`src/rtl/transmitter_if.sv`:
```
// Host write-path bundle for the serial transmitter: the write strobe, the
// byte to queue and the buffer-ready flag returned to the host.
interface transmitter_if #(
    parameter int DATA_BITS = 8
) ();
    logic                 transmit_load;
    logic [DATA_BITS-1:0] transmit_data;
    logic                 TBR;

    // Host side: issues writes, watches the ready flag.
    modport master (
        output transmit_load,
        output transmit_data,
        input  TBR
    );

    // Transmitter side: accepts writes, reports whether the holding register is free.
    modport slave (
        input  transmit_load,
        input  transmit_data,
        output TBR
    );
endinterface

```
`src/rtl/transmitter.sv`:
```
// UART-style serial transmitter. One frame is a low start bit, DATA_BITS data
// bits LSB first and STOP_BITS high stop periods. Every bit boundary is a
// single-cycle baud_rate_generator pulse. A holding register lets the host
// queue the next byte while the shift register drives the line, so frames can
// run back to back without an idle bit. All outputs come straight from flops.
module transmitter #(
    parameter int DATA_BITS = 8,
    parameter int STOP_BITS = 1
) (
    input  logic          clk,
    input  logic          reset,
    input  logic          baud_rate_generator,
    transmitter_if.slave  host,
    output logic          TxD,
    output logic          tx_busy
);

    localparam int CNT_W = (DATA_BITS > 1) ? $clog2(DATA_BITS) : 1;
    localparam logic [CNT_W-1:0] LAST_BIT = CNT_W'(DATA_BITS - 1);
    localparam logic [CNT_W-1:0] CNT_ONE  = CNT_W'(1);
    localparam logic             STOP_LAST = 1'(STOP_BITS - 1);

    typedef enum logic [1:0] {
        ST_IDLE  = 2'd0,
        ST_START = 2'd1,
        ST_DATA  = 2'd2,
        ST_STOP  = 2'd3
    } state_e;

    state_e               state_q,    state_d;
    logic [DATA_BITS-1:0] hold_q,     hold_d;
    logic [DATA_BITS-1:0] shift_q,    shift_d;
    logic [CNT_W-1:0]     bit_cnt_q,  bit_cnt_d;
    logic                 stop_cnt_q, stop_cnt_d;
    logic                 tbr_q,      tbr_d;
    logic                 txd_q,      txd_d;
    logic                 busy_q,     busy_d;

    logic                 transfer_s;
    logic [DATA_BITS-1:0] shifted_s;

    // The shift register contents after one right shift; its bit 0 is the next data bit.
    assign shifted_s = {1'b0, shift_q[DATA_BITS-1:1]};

    assign host.TBR = tbr_q;
    assign TxD      = txd_q;
    assign tx_busy  = busy_q;

    // State register and all datapath flops; reset aborts any frame in flight.
    always_ff @(posedge clk) begin
        if (reset) begin
            state_q    <= ST_IDLE;
            hold_q     <= {DATA_BITS{1'b0}};
            shift_q    <= {DATA_BITS{1'b0}};
            bit_cnt_q  <= {CNT_W{1'b0}};
            stop_cnt_q <= 1'b0;
            tbr_q      <= 1'b1;
            txd_q      <= 1'b1;
            busy_q     <= 1'b0;
        end else begin
            state_q    <= state_d;
            hold_q     <= hold_d;
            shift_q    <= shift_d;
            bit_cnt_q  <= bit_cnt_d;
            stop_cnt_q <= stop_cnt_d;
            tbr_q      <= tbr_d;
            txd_q      <= txd_d;
            busy_q     <= busy_d;
        end
    end

    // Next-state logic: host writes into the holding register, and the
    // tick-driven frame sequencer that decides the next line level.
    always_comb begin
        state_d    = state_q;
        hold_d     = hold_q;
        shift_d    = shift_q;
        bit_cnt_d  = bit_cnt_q;
        stop_cnt_d = stop_cnt_q;
        tbr_d      = tbr_q;
        txd_d      = txd_q;
        busy_d     = busy_q;
        transfer_s = 1'b0;

        // A write is only taken while the holding register is empty; writes
        // while it is full are silently dropped.
        if (host.transmit_load && tbr_q) begin
            hold_d = host.transmit_data;
            tbr_d  = 1'b0;
        end else begin
            hold_d = hold_q;
        end

        if (baud_rate_generator) begin
            case (state_q)
                ST_IDLE: begin
                    if (!tbr_q) begin
                        transfer_s = 1'b1;
                        state_d    = ST_START;
                        txd_d      = 1'b0;
                        busy_d     = 1'b1;
                    end else begin
                        state_d    = ST_IDLE;
                        txd_d      = 1'b1;
                        busy_d     = 1'b0;
                    end
                end
                ST_START: begin
                    state_d   = ST_DATA;
                    bit_cnt_d = {CNT_W{1'b0}};
                    txd_d     = shift_q[0];
                end
                ST_DATA: begin
                    if (bit_cnt_q == LAST_BIT) begin
                        state_d    = ST_STOP;
                        stop_cnt_d = 1'b0;
                        txd_d      = 1'b1;
                    end else begin
                        shift_d    = shifted_s;
                        bit_cnt_d  = bit_cnt_q + CNT_ONE;
                        txd_d      = shifted_s[0];
                    end
                end
                ST_STOP: begin
                    if (stop_cnt_q == STOP_LAST) begin
                        // A queued byte starts immediately, giving back-to-back frames.
                        if (!tbr_q) begin
                            transfer_s = 1'b1;
                            state_d    = ST_START;
                            txd_d      = 1'b0;
                            busy_d     = 1'b1;
                        end else begin
                            state_d    = ST_IDLE;
                            txd_d      = 1'b1;
                            busy_d     = 1'b0;
                        end
                    end else begin
                        stop_cnt_d = stop_cnt_q + 1'b1;
                        txd_d      = 1'b1;
                    end
                end
                default: begin
                    state_d = ST_IDLE;
                    txd_d   = 1'b1;
                    busy_d  = 1'b0;
                end
            endcase
        end else begin
            state_d = state_q;
        end

        // Moving the queued byte into the shift register frees the holding
        // register; a transfer only happens while it is full, so it never
        // coincides with an accepted write.
        if (transfer_s) begin
            shift_d = hold_q;
            tbr_d   = 1'b1;
        end else begin
            shift_d = shift_d;
        end
    end

endmodule

```
`src/flat_wrapper.sv`:
```
// flat-port wrapper written by rule: the top's interface ports become plain ports
module transmitter_flat 
#(
    parameter int DATA_BITS = 8,
    parameter int STOP_BITS = 1
)
  (clk, reset, baud_rate_generator, TxD, tx_busy, host_transmit_load, host_transmit_data, host_TBR);
  transmitter_if #(.DATA_BITS(DATA_BITS)) host_i ();
  input  logic clk;
  input  logic reset;
  input  logic baud_rate_generator;
  output logic TxD;
  output logic tx_busy;
  input wire logic [$bits(host_i.transmit_load)-1:0] host_transmit_load;
  input wire logic [$bits(host_i.transmit_data)-1:0] host_transmit_data;
  output wire logic [$bits(host_i.TBR)-1:0] host_TBR;
  assign host_i.transmit_load = host_transmit_load;
  assign host_i.transmit_data = host_transmit_data;
  assign host_TBR = host_i.TBR;
  transmitter #(.DATA_BITS(DATA_BITS), .STOP_BITS(STOP_BITS)) u_core (.clk(clk), .reset(reset), .baud_rate_generator(baud_rate_generator), .host(host_i), .TxD(TxD), .tx_busy(tx_busy));
endmodule
```
`config.mk`:
```
export PLATFORM = ihp-sg13g2
export DESIGN_NAME = transmitter_flat
export DESIGN_NICKNAME = d
export VERILOG_FILES = /design/src/rtl/transmitter_if.sv /design/src/rtl/transmitter.sv /design/src/flat_wrapper.sv
export SDC_FILE = /design/constraint.sdc
export NUM_CORES = 1
export LEC_CHECK = 0
export BUFFER_PORTS_ARGS = -buffer_cell sg13g2_buf_2
export CAP_MARGIN = 20
export CORE_MARGIN = 20
export CORE_UTILIZATION = 57
export CTS_CLUSTER_SIZE = 8
export DETAILED_ROUTE_END_ITERATION = 10
export GPL_TIMING_DRIVEN = 0
export PLACE_DENSITY = 0.8
export SLEW_MARGIN = 20
export SYNTH_ARGS = -nofsm -noshare
export SYNTH_HDL_FRONTEND = slang
export SYNTH_SLANG_ARGS = --single-unit
export TNS_END_PERCENT = 10
```
`constraint.sdc`:
```
create_clock -name clk -period 1.33 [get_ports clk]
set_input_delay 0.1995 -clock clk [delete_from_list [all_inputs] [get_ports clk]]
set_output_delay 0.1995 -clock clk [all_outputs]
set_load 0.01 [all_outputs]
```
* After elaboration in Yosys (flattened, before gate mapping)
Index checks and enable logic that the tools add are counted. Widths: inputs -> output; s select.
Storage, ports and cells: bits in registers 25, word-level logic and storage cells 54
Cells by class: $add $sub $neg 2, equal/unequal tests 8, multiplexer cells 23, reduce and logical (&&, ||, !) cells 13
Operator list (count):
- $mux 8 | 4
- $reduce_and 3->1 | 5
- $mux 1 | 10
- $reduce_bool 2->1 | 5
- $pmux 2 s4 | 1
- $pmux 1 s2 | 3
- $pmux 3 s2 | 1
- $eq 2x2->1 const B | 2
- $mux 2 | 2
- $ne 2x1->1 const B | 2
- $ne 2x2->1 const B | 2
- $pmux 1 s4 | 1
- $add 3x1->3 const B | 1
- $eq 3x3->1 const B | 1
- $mux 3 | 1
- $eq 2x1->1 const B | 1
- $logic_not 2->1 | 1
- $reduce_or 2->1 | 1
- $add 1x1->1 const B | 1
- $logic_and 1x1->1 | 1

* Depth between registers and ports, before layout
Gate-level depths: netlist of run 1.
depth in word-level cells 6, mapped depth 6, gate-level depth less buffers 4

* Worst setup path after synthesis of run 1
OpenSTA, ideal clock, no wires.
path kind register to register, start point register u_core.state_q[0], end point register u_core.shift_q[5], arrival 0.828 ns, data required time 1.192 ns, slack 0.364 ns, cell stages (with the launch flop) 7, buffers on the path 2, cell sequence dfrbpq_1 -> buf_16 -> xor2_1 -> nor3_2 -> buf_8 -> a21oi_2 -> a221oi_1
Between the ends: longest elaborated chain between the ends 5, elaborated cells between the ends (all ways) 10, classes of those cells eq/ne: 3; mux: 3; reduce/logical: 4
Ends and longest elaborated chain:
- from (decl) | line transmitter.sv:30 | state_e state_q, state_d;
- from (signal assigned) | line transmitter.sv:61 | state_q <= state_d;
- $eq 2x2->1 or $logic_not 2->1 (tied branches) | line transmitter.sv:95 | case (state_q)
- $pmux 1 s2 | line transmitter.sv:95
- $mux 1 | line transmitter.sv:94 | if (baud_rate_generator) begin
- $ne 2x1->1 (no line) or $reduce_bool 2->1 (tied branches)
- $reduce_and 3->1 (no line)
- to (signal assigned) | line transmitter.sv:54 | shift_q <= {DATA_BITS{1'b0}};
- to (signal assigned) | line transmitter.sv:63 | shift_q <= shift_d;
- to (decl) | line transmitter.sv:32 | logic [DATA_BITS-1:0] shift_q, shift_d;
Parallel ways exist; a longest one is shown, timed or not. A chain may end at the register's enable or synchronous reset.

* Worst setup path in the final report of run 1
start point register u_core.state_q[0], end point register u_core.shift_q[6]
Same word-level chain as after synthesis.

==> impl_metrics.csv, run 1 <==
group,metric,value,unit
outcome,status,"finished, final reports clean",
clocking,cts_root_buf,"buf_2",
logic_synthesis,syn_area,2280,µm²
routing,metal4_length,74,µm
hold_path,holdPathStages,2,
routing,wl_per_cell,20.1,µm
routing,vias_per_cell,5.62,
logic_synthesis,synth_warnings,1,
setup_path,r2r-start,"u_core.state_q[0]",
cells_and_area,diodes,0,
power_and_ir_drop,p_seq_share,74.2,%
power_and_ir_drop,combinationalPowerShare,10.1,%
setup_path,worstSetupPathType,"reg2reg",
cells_and_area,mostFrequentLayoutCells,"nand2_1, dfrbpq_1, tiehi",
routing,metal2_length,2130,µm
power_and_ir_drop,power,0.00138,W
floorplan,tap_cells,0,
sta,finalHoldViolCount,0,
clocking,clock_latency,0.20,ns
global_routing,grt_overflow,0,
floorplan,die_x,103,µm
logic_synthesis,ys_top_cells_by_area,"dfrbpq_1, nand2_1, a21oi_1",
setup_path,cp.required,1.40,ns
hold_path,whs_endpoint,"u_core.bit_cnt_q[0]",
logic_synthesis,yosys.area_share.simple,17.7,%
global_routing,grt_pass1_vias,1014,
logic_synthesis,synth_compound_area_share,18.1,%
power_and_ir_drop,p_sw_share,16.7,%
logic_synthesis,synthMuxAreaShare,0,%
logic_synthesis,synth_top_area_share,51.6,%
cells_and_area,drive_gt1_share,17.1,%
power_and_ir_drop,vdd_drop_max,0.00246,V
logic_synthesis,ys_types,25,
routing,dr.pass1.iters,4,
power_and_ir_drop,power.share.clock,15.7,%
logic_synthesis,synth_top_area_cell,"dfrbpq_1",
global_routing,antenna_found_initial,0,
job,maxCapViolations,0,
floorplan,rows,16,
clocking,cts_buffers,5,
floorplan,ios,15,
floorplan,initial_core_util,60.0,%
routing,drcViolationCount,0,
logic_synthesis,synthCells,137,
place,place.port_buffers,13,
power_and_ir_drop,p_switching,0.000231,W
global_routing,grt_max_degree,9,
floorplan,die_h,103,µm
clocking,h-tree-depth,2,
global_routing,grt_pass1_wl,6180,µm
setup_path,reg2reg_setup_slack,0.10,ns
power_and_ir_drop,p_int,0.00115,W
cells_and_area,fill_cells,199,
sta,clock.fmax,815,MHz
sta,setup_viol,0,
cells_and_area,finish.net_count,201,
setup_path,crit_fanout,8,
routing,drt_iter0_drc,42,
setup_path,r2r_end,"u_core.shift_q[6]",
power_and_ir_drop,powerDensity,516,nW/µm²
clocking,ctsHoldBuffers,0,
sta,relSlewSlack,90.0,%
hold_path,hold_path_class,"in2reg",
hold_path,min-delay-start,"reset",
sta,hold_ws,0.123,ns
sta,drv_slew,0,
sta,skew,0.00673,ns
logic_synthesis,ys_ff_latch,24,
place,dpl.hpwl,2950,µm
logic_synthesis,synth_comb_area_leader,"compound AO/OA/AOI/OAI gates",
routing,wl_metal3,1560,µm
setup_path,worstPathArrival,1.29,ns
cells_and_area,final_common_cell,"nand2_1",
floorplan,die_area,10700,µm²
clocking,cts_buffer_depth,2,
place,gp_congestion,0.489,
floorplan,core,3800,µm²
clocking,cts_tree,"done",
sta,worst_pin_slew,0.251,ns
power_and_ir_drop,leakagePower,80.6,nW
logic_synthesis,avgSynthCellArea,16.6,µm²
logic_synthesis,yosysSeqAreaShare,51.6,%
routing,wirelength,3760,µm
sta,min_period,1.23,ns
clocking,cts_sinks,24,
sta,drv_fanout,0,
setup_path,end_kind,"flop",
sta,rsz0062_at_grt,"false",
setup_path,start_kind,"flop",
routing,drtAntennaViolNets,0,
setup_path,r2r_cells,8,
clocking,clk_pin_slew,0.07,ns
routing,vias,1051,
cells_and_area,areaGrowthSynthToFinish,17.6,%
logic_synthesis,synth_xor_xnor_area_share,1.91,%
sta,post-route-period-util,92.2,%
global_routing,gr-usage-all-layers,5.33,%
## cells by family after synthesis
logic type | Yosys count
flops | 24
compound gates | 39
other cells | 1
xor+xnor | 3
buf+inv | 22
simple gates | 48
## critical path, stage by stage, from the launching register on
cell and delay, ns:
dfrbpq_1 0.22, buf_16 0.08, buf_2 0.11, xor2_1 0.13
nor3_2 0.15, buf_8 0.11, buf_2 0.12, a21oi_1 0.05
a221oi_1 0.12
## through the flow
step                cell area [µm²]  util [%]  instances  setup slack (ns)  TNS (ns)
floorplan                      2450         -        160             0.364         0
global placement               2570      67.5        173             0.246         0
detailed placement             2600      68.4        178           -0.0858    -0.226
CTS                            2660      69.8        184            0.0384         0
global route                   2680      70.5        187           0.00396         0
finish                         2680      70.5        187             0.103         0
## Yosys cell counts
cell and count:
nand2_1 29, inv_2 1, nor2b_1 3, a21oi_2 1, xnor2_1 2, nor3_2 1
a221oi_1 9, dfrbpq_1 24, nor2b_2 1, nand2b_2 1, inv_1 13, buf_1 3
nor2_1 4, a22oi_1 2, buf_8 4, buf_16 1, nor4_1 1, o21ai_1 6
or2_2 1, nand3_1 4, a21oi_1 21, xor2_1 1, nand3b_1 2, tiehi 1
and2_1 1
## metal layers
metal	share of wire, %	up-vias	GRT usage [%]
Metal2	57	473	15.1
Metal3	41	17	7.30
Metal1	-	559	-
Metal4	2.0	2	0
Metal5	0	-	0
## worst max path at each step
stage | cells after the start | endpoint | start | slack, ns
3_3_place_gp | 5 | u_core.shift_q[0] | baud_rate_generator | 0.25
4_1_cts | 8 | u_core.shift_q[6] | u_core.state_q[0] | 0.04
6_report | 8 | u_core.shift_q[6] | u_core.state_q[0] | 0.10
3_5_place_dp | 8 | u_core.shift_q[6] | u_core.state_q[0] | -0.09
5_1_grt | 8 | u_core.shift_q[5] | u_core.state_q[0] | 0.004
2_1_floorplan | 6 | u_core.shift_q[5] | u_core.state_q[0] | 0.36
## layout make-up
cell class | instances | area [µm²] | area share (%)
inverter | 14 | 78.0 | 2.91
clock buffer | 5 | 45.4 | 1.69
buffer | 8 | 161 | 6.02
timing repair buffer | 22 | 189 | 7.04
tie | 24 | 174 | 6.50
sequential | 24 | 1180 | 43.8
multi-input combinational | 90 | 858 | 32.0
## sequential cells by signal, summed over array words and instances, names as in the netlist
signal and flops:
u_core.bit_cnt_q 3, u_core.host.TBR 1, u_core.shift_q 8, u_core.TxD 1, u_core.hold_q 8, u_core.tx_busy 1, u_core.state_q 2
## repair_timing
item,CTS,global route
setup buffers,1,3
gates resized for setup,1,2
setup endpoints to repair,6,8
pin swaps,1,1
## power groups by stage
| stage | Clock [W] | Sequential [W] | Combinational [W] |
|---|---|---|---|
| 2_1_floorplan | 0 | 0.00104 | 0.0000956 |
| 3_3_place_gp | 0 | 0.00104 | 0.000128 |
| 3_5_place_dp | 0 | 0.00105 | 0.000135 |
| 4_1_cts | 0.000224 | 0.00103 | 0.000137 |
| 5_1_grt | 0.000246 | 0.00103 | 0.000157 |
| 6_report | 0.000217 | 0.00103 | 0.000140 |
(Power assumes the default switching activity.)
==> inputs of run 2 (changes only) <==
- BUFFER_PORTS_ARGS: -buffer_cell sg13g2_buf_2 -> default
- CORE_AREA: default -> 20 20 83 86
- CORE_MARGIN: 20 -> default
- CORE_UTILIZATION: 57 -> default
- DIE_AREA: default -> 0 0 103 106
- DONT_BUFFER_PORTS: default -> 1
- PLACE_DENSITY: 0.8 -> 0.77
- RECOVER_POWER: default -> 25
==> run 2 against run 1 <==
  * Worst setup slack worse by 0.016 ns
  * Sequential power about the same
  * Die area increased by 2.4%
  * Register-to-register slack worse by 0.02 ns
  * Flip-flop and latch count unchanged
  * First-iteration DRC count is 36% higher
  * Critical path type unchanged
  * Largest power group unchanged
==> impl_metrics.csv, run 2 (same netlist as run 1, synthesis figures left out) <==
group,metric,value,unit
routing,drt_iter0_drc,57,
sta,rsz0062_at_grt,"false",
sta,drv_fanout,0,
floorplan,rows,16,
power_and_ir_drop,power,0.00136,W
floorplan,die_h,106,µm
routing,wirelength,3560,µm
place,gp_congestion,0.496,
floorplan,die_area,10900,µm²
floorplan,ios,15,
hold_path,min-delay-start,"baud_rate_generator",
cells_and_area,drive_gt1_share,10.5,%
setup_path,r2r_end,"u_core.shift_q[0]",
sta,drv_slew,0,
power_and_ir_drop,leakagePower,89.8,nW
sta,min_period,1.24,ns
hold_path,hold_path_class,"in2reg",
global_routing,antenna_found_initial,0,
sta,setup_viol,0,
cells_and_area,fill_cells,187,
sta,post-route-period-util,93.4,%
setup_path,end_kind,"flop",
sta,finalHoldViolCount,0,
cells_and_area,final_common_cell,"nand2_1",
place,dpl.hpwl,2800,µm
cells_and_area,finish.net_count,186,
power_and_ir_drop,vdd_drop_max,0.00430,V
sta,relSlewSlack,91.7,%
clocking,cts_buffer_depth,2,
global_routing,grt_overflow,0,
routing,vias,1014,
place,detailedPlace.worstSlack,-0.135,ns
routing,dr.pass1.iters,4,
setup_path,worstPathArrival,1.30,ns
cells_and_area,mostFrequentLayoutCells,"nand2_1, dfrbpq_1, tiehi",
cells_and_area,top_regs,"u_core.hold_q x8, u_core.shift_q x8, u_core.bit_cnt_q x3",
outcome,status,"finished, final reports clean",
cells_and_area,diodes,0,
routing,drtAntennaViolNets,0,
setup_path,r2r_cells,6,
sta,worst_slack,0.0877,ns
routing,wl_per_cell,20.7,µm
routing,vias_per_cell,5.90,
routing,drcViolationCount,0,
setup_path,worstSetupPathType,"reg2reg",
floorplan,core,3770,µm²
floorplan,die_x,103,µm
cells_and_area,utilization,67.1,%
setup_path,r2r-start,"u_core.state_q[0]",
setup_path,reg2reg_setup_slack,0.09,ns
clocking,clock_latency,0.20,ns
setup_path,crit_fanout,8,
global_routing,grt_pass1_wl,5780,µm
sta,skew,0.00776,ns
global_routing,grt_max_degree,9,
clocking,cts_tree,"done",
clocking,cts_buffers,5,
hold_path,holdPathStages,1,
global_routing,gr-usage-all-layers,4.91,%
global_routing,grt_pass1_vias,966,
cells_and_area,ff_latch_area,1180,µm²
sta,worst_pin_slew,0.208,ns
clocking,h-tree-depth,2,
cells_and_area,multi_input_area,858,µm²
setup_path,cp.required,1.39,ns
sta,timing.setup.tns,0,ns
clocking,cts_sinks,24,
place,place.port_buffers,0,
floorplan,tap_cells,0,
sta,hold_ws,0.0714,ns
job,maxCapViolations,0,
setup_path,start_kind,"flop",
clocking,cts_root_buf,"buf_2",
clocking,ctsHoldBuffers,0,
cells_and_area,areaGrowthSynthToFinish,11.1,%
floorplan,initial_core_util,60.4,%
power_and_ir_drop,powerDensity,538,nW/µm²
hold_path,whs_endpoint,"u_core.bit_cnt_q[1]",
sta,clock.fmax,805,MHz
clocking,clk_pin_slew,0.07,ns
[run 2: cell types whose count changed in the layout (fill, tap and decap cells not counted)]
cell	delta
buf_1	-1
buf_2	-13
buf_8	-1
[run 2: power breakdown]
part / total (W) / switching, W / internal (W)
Sequential: 0.00103 / 0.0000158 / 0.00101
Clock: 0.000216 / 0.000140 / 0.0000753
Combinational: 0.000118 / 0.0000677 / 0.0000504
[run 2: layout make-up]
cell class                 count  area share, %
timing repair buffer           7           2.22
tie                           24           6.88
inverter                      14           3.08
buffer                         8           5.73
clock buffer                   5           1.79
multi-input combinational     90           33.9
sequential                    24           46.4
[run 2: layer usage]
layer,GRT usage [%],vias to the layer above,wire length [µm]
Metal5,0,-,0
Metal4,0,0,243
Metal3,7.18,44,1480
Metal2,13.4,439,1840
Metal1,-,531,-
[run 2: critical path, cell delays in order, from the launching register on]
cell and delay (ns):
dfrbpq_1 0.22, buf_16 0.09, buf_2 0.11, nand3b_1 0.22, nor2b_2 0.21, a21oi_1 0.12
a221oi_1 0.15
[run 2: repair_timing]
action	CTS	global route
resized for setup	2	1
gates cloned	0	0
endpoints found under the setup margin	6	3
pin swaps	1	3
setup buffers	1	1
[run 2: worst max path at each step]
| stage | startpoint | end | slack (ns) |
|---|---|---|---|
| after floorplan | u_core.state_q[0] | u_core.shift_q[5] | 0.36 |
| after global placement | u_core.state_q[0] | u_core.shift_q[0] | 0.28 |
| after detailed placement | u_core.state_q[0] | u_core.shift_q[5] | -0.14 |
| after CTS | u_core.state_q[1] | u_core.shift_q[5] | 0.04 |
| after global routing | u_core.state_q[0] | u_core.shift_q[0] | 0.004 |
| final | u_core.state_q[0] | u_core.shift_q[0] | 0.09 |
[run 2: metrics by stage]
step           instances  instance area [µm²]
5_1_grt              172                 2530
2_1_floorplan        160                 2450
4_1_cts              171                 2540
3_5_place_dp         165                 2480
6_report             172                 2530
3_3_place_gp         160                 2450
==> inputs of run 3 (changes only) <==
- CORE_AREA: 20 20 83 86 -> default
- CORE_MARGIN: default -> 20
- CORE_UTILIZATION: default -> 55
- CTS_CLUSTER_SIZE: 8 -> 5
- DIE_AREA: 0 0 103 106 -> default
- PLACE_DENSITY: 0.77 -> 0.76
- clock period: 1.33 -> 1 ns (I/O delays scaled with it)
==> run 3 against run 2 <==
  * The run now ends with setup timing unresolved
  * Sequential share of layout area down 2.7 points
  * Clock skew down 0.00091 ns
  * Sequential power up 33%
  * Global-route usage up 0.37 points
  * Die area down 0.18%
  * Clock power up 33%
  * Via count up 3.5%
  * First-iteration DRC count up 46%
  * Final area up 6.5%
  * Largest cell class unchanged
==> impl_metrics.csv, run 3 (same netlist as run 1, synthesis figures left out) <==
group,metric,value,unit
routing,vias_per_cell,5.67,
place,place.port_buffers,0,
clocking,cts_root_buf,"buf_2",
clocking,cts_buffers,5,
sta,worst_pin_slew,0.179,ns
clocking,cts_buffer_depth,2,
power_and_ir_drop,p_int,0.00153,W
clocking,cts_sinks,24,
power_and_ir_drop,power.share.clock,15.6,%
power_and_ir_drop,power,0.00184,W
clocking,ctsHoldBuffers,0,
floorplan,die_h,104,µm
floorplan,die_x,104,µm
sta,drv_slew,0,
cells_and_area,final_common_cell,"nand2_1",
floorplan,ios,15,
routing,drtAntennaViolNets,0,
power_and_ir_drop,leakagePower,88.8,nW
global_routing,grt_use_metal3,7.87,%
setup_path,worstPathCellList,"buf_8 > nand3b_1 > nor2b_2 > buf_2 > a21oi_1 > a221oi_1",
routing,drcViolationCount,0,
sta,rsz0062_at_grt,"true",
sta,clock.fmax,981,MHz
floorplan,initial_core_util,59.1,%
place,detailedPlace.worstSlack,-0.436,ns
sta,worst_slack,-0.0189,ns
routing,drt_iter0_drc,83,
outcome,status,"complete, but fails checks",
power_and_ir_drop,powerDensity,682,nW/µm²
global_routing,grt_max_degree,9,
cells_and_area,fill_cells,179,
setup_path,r2r-start,"u_core.state_q[0]",
sta,drv_fanout,0,
sta,skew,0.00685,ns
sta,post-route-period-util,102,%
hold_path,hold_path_class,"in2reg",
hold_path,holdPathStages,1,
cells_and_area,diodes,0,
cells_and_area,finish.net_count,199,
cells_and_area,drive_gt1_share,13.0,%
global_routing,busiest_layer,"Metal2",
sta,relSlewSlack,92.9,%
power_and_ir_drop,combinationalPowerShare,9.8,%
power_and_ir_drop,p_sw_share,16.6,%
setup_path,cp_top_family,"simple AND/OR/NAND/NOR gates",
global_routing,grt_overflow,0,
setup_path,cpMaxStageDelayCell,"dfrbpq_2",
power_and_ir_drop,vdd_drop_max,0.00542,V
setup_path,worstSetupPathType,"reg2reg",
clocking,h-tree-depth,2,
hold_path,whs_endpoint,"u_core.bit_cnt_q[1]",
sta,setup_viol,4,
setup_path,start_kind,"flop",
sta,finalHoldViolCount,0,
global_routing,antenna_found_initial,0,
routing,dr.pass1.iters,4,
job,maxCapViolations,0,
floorplan,rows,16,
global_routing,gr-usage-all-layers,5.29,%
global_routing,grt_pass1_vias,1091,
sta,min_period,1.02,ns
cells_and_area,top_regs,"u_core.hold_q x8, u_core.shift_q x8, u_core.bit_cnt_q x3",
floorplan,core,3860,µm²
place,gp_congestion,0.489,
cells_and_area,areaGrowthSynthToFinish,18.3,%
routing,vias,1049,
clocking,clock_latency,0.20,ns
setup_path,end_kind,"flop",
global_routing,use_metal2,14.1,%
setup_path,worst-path-buf-inv,2,
setup_path,r2r_cells,6,
routing,wl_per_cell,20.2,µm
hold_path,min-delay-start,"baud_rate_generator",
setup_path,slowest_delay,0.21,ns
clocking,cts_tree,"done",
setup_path,worstPathArrival,1.07,ns
outcome,violations,"setup timing",
cells_and_area,mostFrequentLayoutCells,"nand2_1, tiehi, dfrbpq_1",
sta,hold_ws,0.0243,ns
place,dpl.hpwl,2750,µm
setup_path,reg2reg_setup_slack,-0.02,ns
setup_path,cp.required,1.06,ns
clocking,clk_pin_slew,0.07,ns
power_and_ir_drop,p_seq_share,74.6,%
power_and_ir_drop,p_switching,0.000305,W
floorplan,tap_cells,0,
global_routing,grtUsagemetal4,0,%
floorplan,die_area,10900,µm²
routing,wirelength,3730,µm
global_routing,grt_pass1_wl,6320,µm
setup_path,crit_fanout,8,
setup_path,r2r_end,"u_core.shift_q[1]",
run 3: per-stage QoR:
stage | area [µm²] | instances | TNS, ns | util, %
finish | 2700 | 185 | -0.0500 | 69.9
global route | 2700 | 185 | -0.585 | 69.9
CTS | 2630 | 177 | -0.141 | 68.1
detailed placement | 2480 | 165 | -2.91 | 64.3
global placement | 2450 | 160 | -0.309 | 63.4
floorplan | 2450 | 160 | 0 | -
run 3: worst reg2reg max path: cells and delay by family, from the launching register on:
kind | cells | stage delay [ns]
flip-flops | 1 | 0.21
AND/OR/NAND/NOR | 2 | 0.25
AO/OA/AOI/OAI | 2 | 0.20
buffers and inverters | 2 | 0.22
run 3: power groups by stage:
stage	clock, W	combinational [W]	sequential, W
final	0.000287	0.000180	0.00137
after global routing	0.000322	0.000203	0.00137
after CTS	0.000301	0.000171	0.00137
after detailed placement	0	0.000155	0.00139
after global placement	0	0.000146	0.00139
after floorplan	0	0.000127	0.00139
run 3: how the worst max path moves through the flow:
stage	from	end	slack (ns)	depth (start not counted)
6_report	u_core.state_q[0]	u_core.shift_q[1]	-0.02	6
5_1_grt	u_core.state_q[0]	u_core.shift_q[0]	-0.08	6
4_1_cts	u_core.state_q[1]	u_core.shift_q[6]	-0.05	7
3_5_place_dp	u_core.state_q[0]	u_core.shift_q[6]	-0.44	8
3_3_place_gp	u_core.state_q[0]	u_core.shift_q[0]	-0.06	5
2_1_floorplan	u_core.state_q[0]	u_core.shift_q[5]	0.03	6
run 3: cell type report:
type / instances / area [µm²] / share of cell area [%]
multi-input cells: 90 / 864 / 32.0
flip-flops and latches: 24 / 1180 / 43.7
plain buffers: 6 / 92.5 / 3.43
tie cells: 24 / 174 / 6.46
repair buffers: 22 / 265 / 9.82
inverters: 14 / 78.0 / 2.89
clock buffers: 5 / 45.4 / 1.68
run 3: layer usage:
layer / wire length (µm) / part of all wire (%)
Metal5: 0 / 0
Metal2: 2050 / 55
Metal4: 89 / 2.4
Metal3: 1600 / 43
run 3: repair_timing:
action                     in CTS  in global routing
pin swaps                       8                  7
setup endpoints to repair      13                 10
gates resized for setup        15                  0
setup buffers                   9                  8
